--- src/rtl/nand_tree_pkg.sv ---
// Shared types and helpers for the pipelined reduction-gate tree.
package nand_tree_pkg;

   localparam int STATS_W = 16;

   typedef enum logic [2:0] {
      MODE_AND  = 3'd0,
      MODE_NAND = 3'd1,
      MODE_OR   = 3'd2,
      MODE_NOR  = 3'd3,
      MODE_XOR  = 3'd4,
      MODE_XNOR = 3'd5,
      MODE_RSV6 = 3'd6,
      MODE_RSV7 = 3'd7
   } gate_mode_t;

   typedef enum logic [1:0] {
      FAM_AND = 2'd0,
      FAM_OR  = 2'd1,
      FAM_XOR = 2'd2
   } gate_family_t;

   // Ceiling log2; 0 for n <= 1.
   function automatic int clog2(input int n);
      int r;
      r = 0;
      for (int v = 1; v < n; v = v * 2) r++;
      return r;
   endfunction

   // Associative operator used inside the tree; reserved codes behave as NAND.
   function automatic gate_family_t family(input gate_mode_t m);
      case (m)
         MODE_OR, MODE_NOR:   return FAM_OR;
         MODE_XOR, MODE_XNOR: return FAM_XOR;
         default:             return FAM_AND;
      endcase
   endfunction

   // Neutral element of the tree operator: pads unused leaves and masked inputs.
   function automatic logic identity(input gate_mode_t m);
      return (family(m) == FAM_AND);
   endfunction

   function automatic logic is_inverting(input gate_mode_t m);
      case (m)
         MODE_AND, MODE_OR, MODE_XOR: return 1'b0;
         default:                     return 1'b1;
      endcase
   endfunction

endpackage

--- src/rtl/nand_tree_stage.sv ---
// One pipeline stage of the reduction tree: collapses IN_W leaves per channel
// down to OUT_W nodes and registers them with a valid bit that holds on stall.
module nand_tree_stage
   import nand_tree_pkg::*;
#(
   parameter int CH    = 1,
   parameter int IN_W  = 4,
   parameter int OUT_W = 1,
   parameter bit LAST  = 1'b1
) (
   input  logic               clk,
   input  logic               rst,
   input  logic               hold,
   input  logic               vld_in,
   input  logic [2:0]         mode_in,
   input  logic [CH*IN_W-1:0] din,
   output logic               vld_out,
   output logic [CH*OUT_W-1:0] dout
);

   localparam int GRP = IN_W / OUT_W;

   gate_mode_t          m;
   logic [GRP-1:0]      grp;
   logic [CH*OUT_W-1:0] red;

   assign m = gate_mode_t'(mode_in);

   // Reduce each group of adjacent leaves to one node; the final stage applies the inversion.
   always_comb begin
      red = '0;
      grp = '0;
      for (int c = 0; c < CH; c++) begin
         for (int o = 0; o < OUT_W; o++) begin
            grp = din[c*IN_W + o*GRP +: GRP];
            case (family(m))
               FAM_OR:  red[c*OUT_W + o] = |grp;
               FAM_XOR: red[c*OUT_W + o] = ^grp;
               default: red[c*OUT_W + o] = &grp;
            endcase
            if (LAST && is_inverting(m)) red[c*OUT_W + o] = ~red[c*OUT_W + o];
         end
      end
   end

   // Stage register bank; frozen while the pipeline is stalled.
   always_ff @(posedge clk or posedge rst) begin
      if (rst) begin
         vld_out <= 1'b0;
         dout    <= '0;
      end else if (!hold) begin
         vld_out <= vld_in;
         dout    <= red;
      end
   end

endmodule

--- src/rtl/nand_tree_pipe.sv ---
// Pipelined, multi-channel N-input reduction gate (AND/NAND/OR/NOR/XOR/XNOR)
// with per-input mask and a valid/ready stream interface under global stall.
// Optional feature macro: NAND_TREE_STATS_EN adds stat_clr/stat_ones, a
// saturating count of accepted results whose channel-0 bit is 1.
module nand_tree_pipe
   import nand_tree_pkg::*;
#(
   parameter int N_IN       = 3,
   parameter int CH         = 1,
   parameter int STAGE_LVLS = 2
) (
   input  logic               clk,
   input  logic               rst,
   input  logic               in_valid,
   output logic               in_ready,
   input  logic [CH*N_IN-1:0] in_data,
   input  logic [N_IN-1:0]    in_mask,
   input  logic [2:0]         mode,
   output logic               out_valid,
   input  logic               out_ready,
   output logic [CH-1:0]      out_data
`ifdef NAND_TREE_STATS_EN
   ,
   input  logic               stat_clr,
   output logic [STATS_W-1:0] stat_ones
`endif
);

   localparam int D  = (clog2(N_IN) > 1) ? clog2(N_IN) : 1;
   localparam int S  = (D + STAGE_LVLS - 1) / STAGE_LVLS;
   localparam int LW = 1 << D;

   // Bit offset of tree-stage k's input segment inside the data chain.
   function automatic int seg_off(input int k);
      int o;
      o = 0;
      for (int j = 0; j < k; j++) o += CH * (1 << (D - j*STAGE_LVLS));
      return o;
   endfunction

   localparam int TOT = seg_off(S);

   logic               stall;
   logic               vld_p0;
   logic [CH*N_IN-1:0] data_p0;
   logic [N_IN-1:0]    mask_p0;
   logic [2:0]         mode_p0;
   logic               ident;
   logic [CH*LW-1:0]   leaves;

   wire  [TOT-1:0]     dchain;
   wire  [S:0]         vld_chain;
   wire  [3*S-1:0]     mode_chain;

   assign stall    = out_valid && !out_ready;
   assign in_ready = !rst && !stall;
   assign ident    = identity(gate_mode_t'(mode_p0));

   // Input register: capture sample, mask and mode on handshake; hold during stall.
   always_ff @(posedge clk or posedge rst) begin
      if (rst) begin
         vld_p0  <= 1'b0;
         data_p0 <= '0;
         mask_p0 <= '0;
         mode_p0 <= '0;
      end else if (!stall) begin
         vld_p0 <= in_valid;
         if (in_valid) begin
            data_p0 <= in_data;
            mask_p0 <= in_mask;
            mode_p0 <= mode;
         end
      end
   end

   // Build the padded leaf row: masked and padding leaves take the operator identity.
   always_comb begin
      leaves = '0;
      for (int c = 0; c < CH; c++) begin
         for (int i = 0; i < LW; i++) leaves[c*LW + i] = ident;
         for (int i = 0; i < N_IN; i++)
            if (!mask_p0[i]) leaves[c*LW + i] = data_p0[c*N_IN + i];
      end
   end

   assign dchain[0 +: CH*LW]  = leaves;
   assign vld_chain[0]        = vld_p0;
   assign mode_chain[0 +: 3]  = mode_p0;
   assign out_valid           = vld_chain[S];

   for (genvar k = 0; k < S; k++) begin : g_stg
      localparam int IW   = 1 << (D - k*STAGE_LVLS);
      localparam int OL   = (D - (k+1)*STAGE_LVLS > 0) ? D - (k+1)*STAGE_LVLS : 0;
      localparam int OW   = 1 << OL;
      localparam bit LAST = (k == S-1);

      logic [CH*OW-1:0] dout;

      nand_tree_stage #(
         .CH   (CH),
         .IN_W (IW),
         .OUT_W(OW),
         .LAST (LAST)
      ) u_stage (
         .clk    (clk),
         .rst    (rst),
         .hold   (stall),
         .vld_in (vld_chain[k]),
         .mode_in(mode_chain[3*k +: 3]),
         .din    (dchain[seg_off(k) +: CH*IW]),
         .vld_out(vld_chain[k+1]),
         .dout   (dout)
      );

      if (LAST) begin : g_out
         assign out_data = dout;
      end else begin : g_mid
         logic [2:0] mode_q;

         // Carry each sample's mode alongside its partial results.
         always_ff @(posedge clk or posedge rst) begin
            if (rst)         mode_q <= '0;
            else if (!stall) mode_q <= mode_chain[3*k +: 3];
         end

         assign dchain[seg_off(k+1) +: CH*OW] = dout;
         assign mode_chain[3*(k+1) +: 3]      = mode_q;
      end
   end

`ifdef NAND_TREE_STATS_EN
   // Saturating count of accepted results with channel-0 bit set; clear beats increment.
   always_ff @(posedge clk or posedge rst) begin
      if (rst)
         stat_ones <= '0;
      else if (stat_clr)
         stat_ones <= '0;
      else if (out_valid && out_ready && out_data[0] && (stat_ones != {STATS_W{1'b1}}))
         stat_ones <= stat_ones + 1'b1;
   end
`endif

endmodule

--- config.mk ---
export PLATFORM = ihp-sg13g2
export DESIGN_NAME = nand_tree_pipe
export DESIGN_NICKNAME = d
export VERILOG_FILES = /design/src/rtl/nand_tree_pkg.sv /design/src/rtl/nand_tree_stage.sv /design/src/rtl/nand_tree_pipe.sv
export SDC_FILE = /design/constraint.sdc
export NUM_CORES = 1
export LEC_CHECK = 0
export BUFFER_PORTS_ARGS = -buffer_cell sg13g2_buf_1
export CORE_AREA = 20 20 83 86
export DETAILED_ROUTE_END_ITERATION = 8
export DIE_AREA = 0 0 103 106
export GPL_TIMING_DRIVEN = 0
export SLEW_MARGIN = 20
export SYNTH_ARGS = -nofsm -noshare
export SYNTH_HDL_FRONTEND = slang
export SYNTH_SLANG_ARGS = --single-unit
export TNS_END_PERCENT = 50
--- constraint.sdc ---
create_clock -name clk -period 1.1 [get_ports clk]
set_input_delay 0.11 -clock clk [delete_from_list [all_inputs] [get_ports clk]]
set_output_delay 0.11 -clock clk [all_outputs]
set_load 0.01 [all_outputs]
==> results of run 1 <==
-- worst max-delay path by stage --
stage                     slack, ns                     to
after floorplan                0.32  g_stg[0].u_stage.dout
after global placement         0.27  g_stg[0].u_stage.dout
after detailed placement       0.09             mask_p0[2]
after CTS                      0.09             mask_p0[2]
after global routing           0.03             mask_p0[2]
final                          0.11             mask_p0[2]
-- cell usage after synthesis, drive strengths merged --
cell / number
a21oi: 1
buf: 1
dfrbpq: 12
inv: 2
mux2: 9
nand2: 4
nand2b: 4
nand3: 1
nand3b: 1
nand4: 1
nor2: 4
nor2b: 1
nor3: 1
o21ai: 3
xnor2: 2
xor2: 2
-- cells by family after synthesis --
logic type | count (synthesis) | synth area share
and+or+nand+nor | 17 | 0.1620
DFF | 12 | 0.5645
buffers and inverters | 3 | 0.02439
AOI/OAI and AO/OA | 4 | 0.03484
muxes | 9 | 0.1585
xor gates and xnor gates | 4 | 0.05575
-- layout make-up --
class                   count  area [µm²]  share of cell area
plain buffers               1       14.52             0.01210
clock buffers               3       27.22             0.02269
inverters                   2       10.89            0.009077
multi-input cells          34       428.2              0.3570
flip-flops and latches     12       587.9              0.4902
repair buffers             18       130.6              0.1089
-- worst max-delay path: stages, from the launching register on --
cell and delay, ns:
dfrbpq_1 0.21, nand2b_2 0.08, nand2_1 0.06, buf_4 0.10
buf_1 0.20, mux2_2 0.23
-- where the power goes --
| group | internal [mW] | switching [mW] | total (mW) |
|---|---|---|---|
| clock | 0.0547 | 0.0903 | 0.145 |
| sequential | 0.682 | 0.0368 | 0.719 |
| combinational | 0.112 | 0.0834 | 0.195 |
| total | 0.848 | 0.210 | 1.06 |
-- per-layer routing --
layer	up-vias	share of wire	global-route usage	routed length, µm
Metal5	-	0	0	0
Metal1	218	-	-	-
Metal3	2	0.40	0.03423	664
Metal2	151	0.59	0.06529	971
Metal4	0	0.0067	0	11
-- flip-flops by register name, indices dropped and copies added, names as in the netlist --
signal                 cells
data_p0                    3
mask_p0                    3
mode_chain                 3
g_stg.u_stage.dout         1
g_stg.u_stage.vld_out      1
vld_p0                     1
==> impl_metrics.toml, run 1 <==
[timing]
period_needed_ns = 0.9879
rsz0062_at_grt = "no"
finalHoldViolCount = 0
drv_fanout = 0
worst_slack_ns = 0.1121
relSlewSlack = 0.9090
setup_viol_count_final = 0
finalClockSkew_ns = 0.002412
hold_slack_ns = 0.1152
tns_ns = 0
tightestPinTransition_ns = 0.2282
fmax_mhz = 1012
finalCritPeriodShare = 0.8981
finalMaxSlewViolations = 0

[placed_design]
io_buffers = 15
place_ws_ns = 0.08935
dp_hpwl_mm = 1.404
placedInstanceArea_mm2 = 0.001172
placed_cells = 67
gp_congestion = 0.4941

[finish]
layout_commonest_cell = "buf_1"
final_core_util = 0.3178
stdcell_count = 70
area_growth_syn_to_layout_pct = 15.16
antenna_cells = 0
fillers = 258
most-common-layout-cells = "18 x buf_1, 12 x dfrbpq_1, 8 x mux2_1"
drive_gt1_frac = 0.1286
nNetsFinal = 85
design_area_mm2 = 0.001199

[logic_synthesis]
yosys.area.top_type = "dfrbpq_1"
yosys-top-cells-area = "dfrbpq_1 56%, mux2_1 14%, nand2b_2 4.2%, nand2_1 2.8%, nor2_1 2.8%"
seq_area_frac_synth = 0.5645
yosysWarnings = 1
syn_area_per_cell_um2 = 21.25
syn_nets = 62
ys_ff_latch = 12
netlist_area_mm2 = 0.001041
syn_inst = 49
synthDistinctLibCells = 18
synth_top_area_frac = 0.5645

[hold_path]
worstHoldEndpoint = "mode_chain[2]"
whs_path_depth = 2
hold_path_class = "in -> reg"
min_from = "mode[2]"

[clock_network]
clock_path_buffers = 2
worstSkewPairLatency_ns = 0.17
cts_tree = "built"
postCtsSetupRepairBufs = 0
cts-resized-gates = 0
cts_sinks = 12
cts_buffers = 3
h-tree-depth = 1
cts_hold_buffers = 0
clockRootBuffer = "buf_2"
clk_pin_slew_ns = 0.07

[critical_path]
path_max_fanout = 8
endpoint_kind = "flop"
arrival_ns = 1.05
crit_start = "g_stg[0].u_stage.vld_out"
worst-r2r-setup-slack_ns = 0.11
criticalPathCategory = "reg -> reg"
worstReg2RegEnd = "mask_p0[2]"
critPathRequiredTime_ns = 1.16
cp-start-kind = "flop"
r2r-start = "g_stg[0].u_stage.vld_out"
rr_worst_depth = 5

[floorplan]
well_tap_count = 0
rows = 16
die_w_um = 103
die_h_um = 106
initial_core_util = 0.2760
dieArea_mm2 = 0.01092
io_pins = 16
core_area_mm2 = 0.003774

[global_route]
track_usage = 0.02370
grt_first_pass_wirelength_mm = 2.599
grt.overflow.total = 0
grt_max_degree = 9
grt_pass1_vias = 401
antenna_found_initial = 0

[detailed_routing]
drt.antenna.violating_nets = 0
drc = 0
vias_per_cell = 5.300
drt-pass1-iter-count = 2
routed-via-count = 371
wire_per_inst_um = 23.53
routed_wl_mm = 1.647
first_iter_violations = 10

[power]
p_total_mw = 1.059
p_per_area_mw_per_mm2 = 882.7
leakage_nw = 163.6
ir_worst_vdd_mv = 4.835

[outcome]
status = "finished, final reports clean"

[job]
cap_viol_max_count = 0
(Power assumes the default switching activity.)
==> inputs of run 2 (changes only) <==
--- a/config.mk
+++ b/config.mk
@@ -9,7 +9,7 @@
 export CORE_AREA = 20 20 83 86
 export DETAILED_ROUTE_END_ITERATION = 8
 export DIE_AREA = 0 0 103 106
-export GPL_TIMING_DRIVEN = 0
+export RECOVER_POWER = 50
 export SLEW_MARGIN = 20
 export SYNTH_ARGS = -nofsm -noshare
 export SYNTH_HDL_FRONTEND = slang
==> impl_metrics.toml, run 2 (synthesis results as in run 1) <==
[floorplan]
core_area_mm2 = 0.003774
die_h_um = 106
io_pins = 16
die_w_um = 103
rows = 16
initial_core_util = 0.2760
dieArea_mm2 = 0.01092
well_tap_count = 0

[timing]
finalHoldViolCount = 0
finalCritPeriodShare = 0.8156
rsz0062_at_grt = "no"
finalMaxSlewViolations = 0
drv_fanout = 0
fmax_mhz = 1115
setup_viol_count_final = 0
hold_slack_ns = 0.1307
tns_ns = 0
finalClockSkew_ns = 0.0006702
tightestPinTransition_ns = 0.1771
period_needed_ns = 0.8972
relSlewSlack = 0.9294

[finish]
drive_gt1_frac = 0.1176
nNetsFinal = 83
design_area_mm2 = 0.001174
layout_commonest_cell = "buf_1"
most-common-layout-cells = "16 x buf_1, 12 x dfrbpq_1, 8 x mux2_1"
stdcell_count = 68
antenna_cells = 0
area_growth_syn_to_layout_pct = 12.72

[detailed_routing]
routed-via-count = 333
routed_wl_mm = 1.477
drc = 0
drt-pass1-iter-count = 2
vias_per_cell = 4.897
wl_metal3_um = 629
first_iter_violations = 10
drt.antenna.violating_nets = 0
metal4WireLength_um = 0
wire_per_inst_um = 21.72
wl_metal2_um = 847

[power]
p_int_mw = 0.8451
pwr-share-comb = 0.180
leakage_nw = 167.5
ir_worst_vdd_mv = 2.886
p_per_area_mw_per_mm2 = 883.0
p_seq_frac = 0.693
p_total_mw = 1.037
clockPowerShare = 0.128
p_sw_frac = 0.1846
switchingPower_mw = 0.1913

[critical_path]
worst-r2r-setup-slack_ns = 0.20
arrival_ns = 0.95
rr_worst_depth = 4
critPathRequiredTime_ns = 1.15
criticalPathCategory = "reg -> reg"
worstReg2RegEnd = "mode_chain[2]"
endpoint = "mode_chain[2]"
r2r-start = "g_stg[0].u_stage.vld_out"
crit_start = "g_stg[0].u_stage.vld_out"
endpoint_kind = "flop"
path_max_fanout = 8
cp-start-kind = "flop"

[clock_network]
h-tree-depth = 1
cts_tree = "built"
cts_sinks = 12
postCtsSetupRepairBufs = 0
cts-resized-gates = 0
clk_pin_slew_ns = 0.06
clockRootBuffer = "buf_2"
clock_path_buffers = 2
cts_buffers = 3
cts_hold_buffers = 0
worstSkewPairLatency_ns = 0.16

[global_route]
grt_first_pass_wirelength_mm = 2.347
grt_max_degree = 9
grt_pass1_vias = 381
track_usage = 0.02129
grt.overflow.total = 0
antenna_found_initial = 0

[placed_design]
placed_cells = 65
dp_hpwl_mm = 1.307
placedInstanceArea_mm2 = 0.001154
gp_congestion = 0.4977
io_buffers = 15

[job]
cap_viol_max_count = 0

[outcome]
status = "finished, final reports clean"

[hold_path]
hold_path_class = "in -> reg"
whs_path_depth = 2
[run 2: changes by cell type in the layout (fill, tap and decap cells not counted), sizes merged]
cell and delta:
buf -2
[run 2: routing by layer]
metal   up-vias  global-route usage  share of wire
Metal5        -                   0              0
Metal4        0                   0              0
Metal2      119             0.05287           0.57
Metal3        0             0.03489           0.43
Metal1      214                   -              -
[run 2: per-stage QoR]
step	utilization	setup WS, ns
floorplan	-	0.3246
global placement	0.3058	0.2578
detailed placement	0.3058	0.2356
CTS	0.3130	0.2208
global route	0.3111	0.1118
finish	0.3111	0.2028
[run 2: cell type report]
class                           count  area [µm²]
Multi-Input combinational cell     34       422.8
Clock buffer                        3       27.22
Sequential cell                    12       587.9
Inverter                            2       10.89
Fill cell                         252        2600
Timing Repair Buffer               17       125.2
[run 2: power groups by stage]
stage | sequential, mW | clock [mW] | combinational (mW)
3_3_place_gp | 0.728 | 0 | 0.188
5_1_grt | 0.726 | 0.151 | 0.208
3_5_place_dp | 0.730 | 0 | 0.190
4_1_cts | 0.720 | 0.139 | 0.191
6_report | 0.718 | 0.133 | 0.186
2_1_floorplan | 0.725 | 0 | 0.145
[run 2: worst min path at each step]
stage	start	to	slack, ns
2_1_floorplan	in_data[0]	data_p0[0]	0.24
3_3_place_gp	vld_p0	g_stg[0].u_stage.vld_out	0.28
5_1_grt	in_mask[0]	mask_p0[0]	0.12
6_report	in_mask[0]	mask_p0[0]	0.13
3_5_place_dp	vld_p0	g_stg[0].u_stage.vld_out	0.28
4_1_cts	mode[2]	mode_chain[2]	0.12
[run 2: worst max-delay path, stage by stage (launching register included)]
cell and delay, ns:
dfrbpq_1 0.20, nand2b_1 0.13, nand2_1 0.11, buf_2 0.17
mux2_1 0.18
==> inputs of run 3 (changes only) <==
==> constraint.sdc (replaced) <==
create_clock -name clk -period 0.8 [get_ports clk]
set_input_delay 0.08 -clock clk [delete_from_list [all_inputs] [get_ports clk]]
set_output_delay 0.08 -clock clk [all_outputs]
set_load 0.01 [all_outputs]
==> impl_metrics.toml, run 3 (synthesis results as in run 1) <==
[detailed_routing]
routed_wl_mm = 1.662
first_iter_violations = 6
drt-pass1-iter-count = 3
wire_per_inst_um = 22.46
vias_per_cell = 5.297
routed-via-count = 392
drt.antenna.violating_nets = 0
drc = 0

[outcome]
status = "finished, violations left"
violations = "setup timing"

[power]
p_total_mw = 1.472
leakage_nw = 164.0
ir_worst_vdd_mv = 7.639
p_per_area_mw_per_mm2 = 1189

[clock_network]
clockRootBuffer = "buf_2"
clock_path_buffers = 2
cts_buffers = 3
h-tree-depth = 1
clk_pin_slew_ns = 0.07
cts_tree = "built"
cts_sinks = 12
worstSkewPairLatency_ns = 0.17

[hold_path]
min_from = "mode[2]"
hold_path_class = "in -> reg"

[placed_design]
dp_hpwl_mm = 1.414
placed_cells = 70
gp_congestion = 0.4943
io_buffers = 15
place_ws_ns = -0.03253

[global_route]
track_usage = 0.02418
grt_pass1_vias = 434
antenna_found_initial = 0
grt_max_degree = 8
grt.overflow.total = 0
grt_first_pass_wirelength_mm = 2.721

[timing]
finalClockSkew_ns = 0.001704
rsz0062_at_grt = "yes"
hold_slack_ns = 0.09005
fmax_mhz = 1214
finalHoldViolCount = 0
drv_fanout = 0
tightestPinTransition_ns = 0.1938
period_needed_ns = 0.8235
setup_viol_count_final = 1
worst_slack_ns = -0.02348
relSlewSlack = 0.9227
finalMaxSlewViolations = 0
finalCritPeriodShare = 1.029

[critical_path]
critPathTopFamily = "simple AND/OR/NAND/NOR gates"
r2r-start = "mask_p0[2]"
arrival_ns = 0.88
critPathBufInv = 0
cp-start-kind = "flop"
crit_chain = "nand2b_2, nand4_1, o21ai_1, xnor2_1, nand3b_1, nand3_1"
critPathRequiredTime_ns = 0.86
endpoint_kind = "flop"
path_max_fanout = 3
crit_path_max_incr_delay_ns = 0.20
crit_slowest_cell = "dfrbpq_2"
criticalPathCategory = "reg -> reg"
crit_start = "mask_p0[2]"

[finish]
antenna_cells = 0
final_core_util = 0.3279
drive_gt1_frac = 0.1892
area_growth_syn_to_layout_pct = 18.82
layout_commonest_cell = "buf_1"
stdcell_count = 74
nNetsFinal = 89
most-common-layout-cells = "21 x buf_1, 8 x mux2_1, 8 x dfrbpq_1"

[floorplan]
core_area_mm2 = 0.003774
die_h_um = 106
io_pins = 16
rows = 16
dieArea_mm2 = 0.01092
die_w_um = 103
initial_core_util = 0.2760
well_tap_count = 0

[job]
cap_viol_max_count = 0
[run 3: cell count changes in the layout (fill, tap and decap cells not counted)]
cell      delta
nand2b_1     -1
buf_1        +5
dfrbpq_1     -4
buf_4        +1
dfrbpq_2     +4
nand2b_2     +1
[run 3: final cells by class]
class / instances / area (µm²)
clock buffers: 3 / 27.22
multi-input cells: 34 / 428.2
inverters: 2 / 10.89
flip-flops and latches: 12 / 595.1
repair buffers: 23 / 176.0
fillers: 248 / 2537
[run 3: worst paths after layout]
kind / endpoint / slack, ns / depth (start not counted)
hold reg to reg: g_stg[0].u_stage.vld_out / 0.30 / 2
hold / removal: mode_chain[2] / 0.09 / 2
min in group asynchronous: g_stg[0].u_stage.vld_out / 0.23 / 2
setup / recovery: g_stg[0].u_stage.dout / -0.02 / 6
setup reg to reg: g_stg[0].u_stage.dout / -0.02 / 6
max in group asynchronous: mask_p0[1] / 0.30 / 3
[run 3: metal layers]
metal	GRT usage	up-vias	wire (µm)
Metal1	-	225	-
Metal2	0.06253	167	938
Metal3	0.03785	0	723
Metal4	0	0	0
Metal5	0	-	0
[run 3: report_power, final]
group	switching [mW]	total [mW]	internal (mW)
clock network	0.119	0.194	0.0751
logic	0.120	0.285	0.165
registers	0.0465	0.993	0.946
[run 3: stage by stage]
step / area [µm²] / TNS [ns]
CTS: 1241 / -0.04197
global route: 1237 / -0.1210
floorplan: 1041 / 0
detailed placement: 1205 / -0.03253
global placement: 1205 / -0.01401
finish: 1237 / -0.02348
[run 3: what timing repair did]
| item | in CTS | in global routing |
|---|---|---|
| pin swaps | 3 | 2 |
| setup buffers | 1 | 0 |
| resized for setup | 1 | 5 |
| endpoints found under the hold margin | 0 | 0 |
| endpoints found under the setup margin | 1 | 11 |
| hold buffers | 0 | 0 |
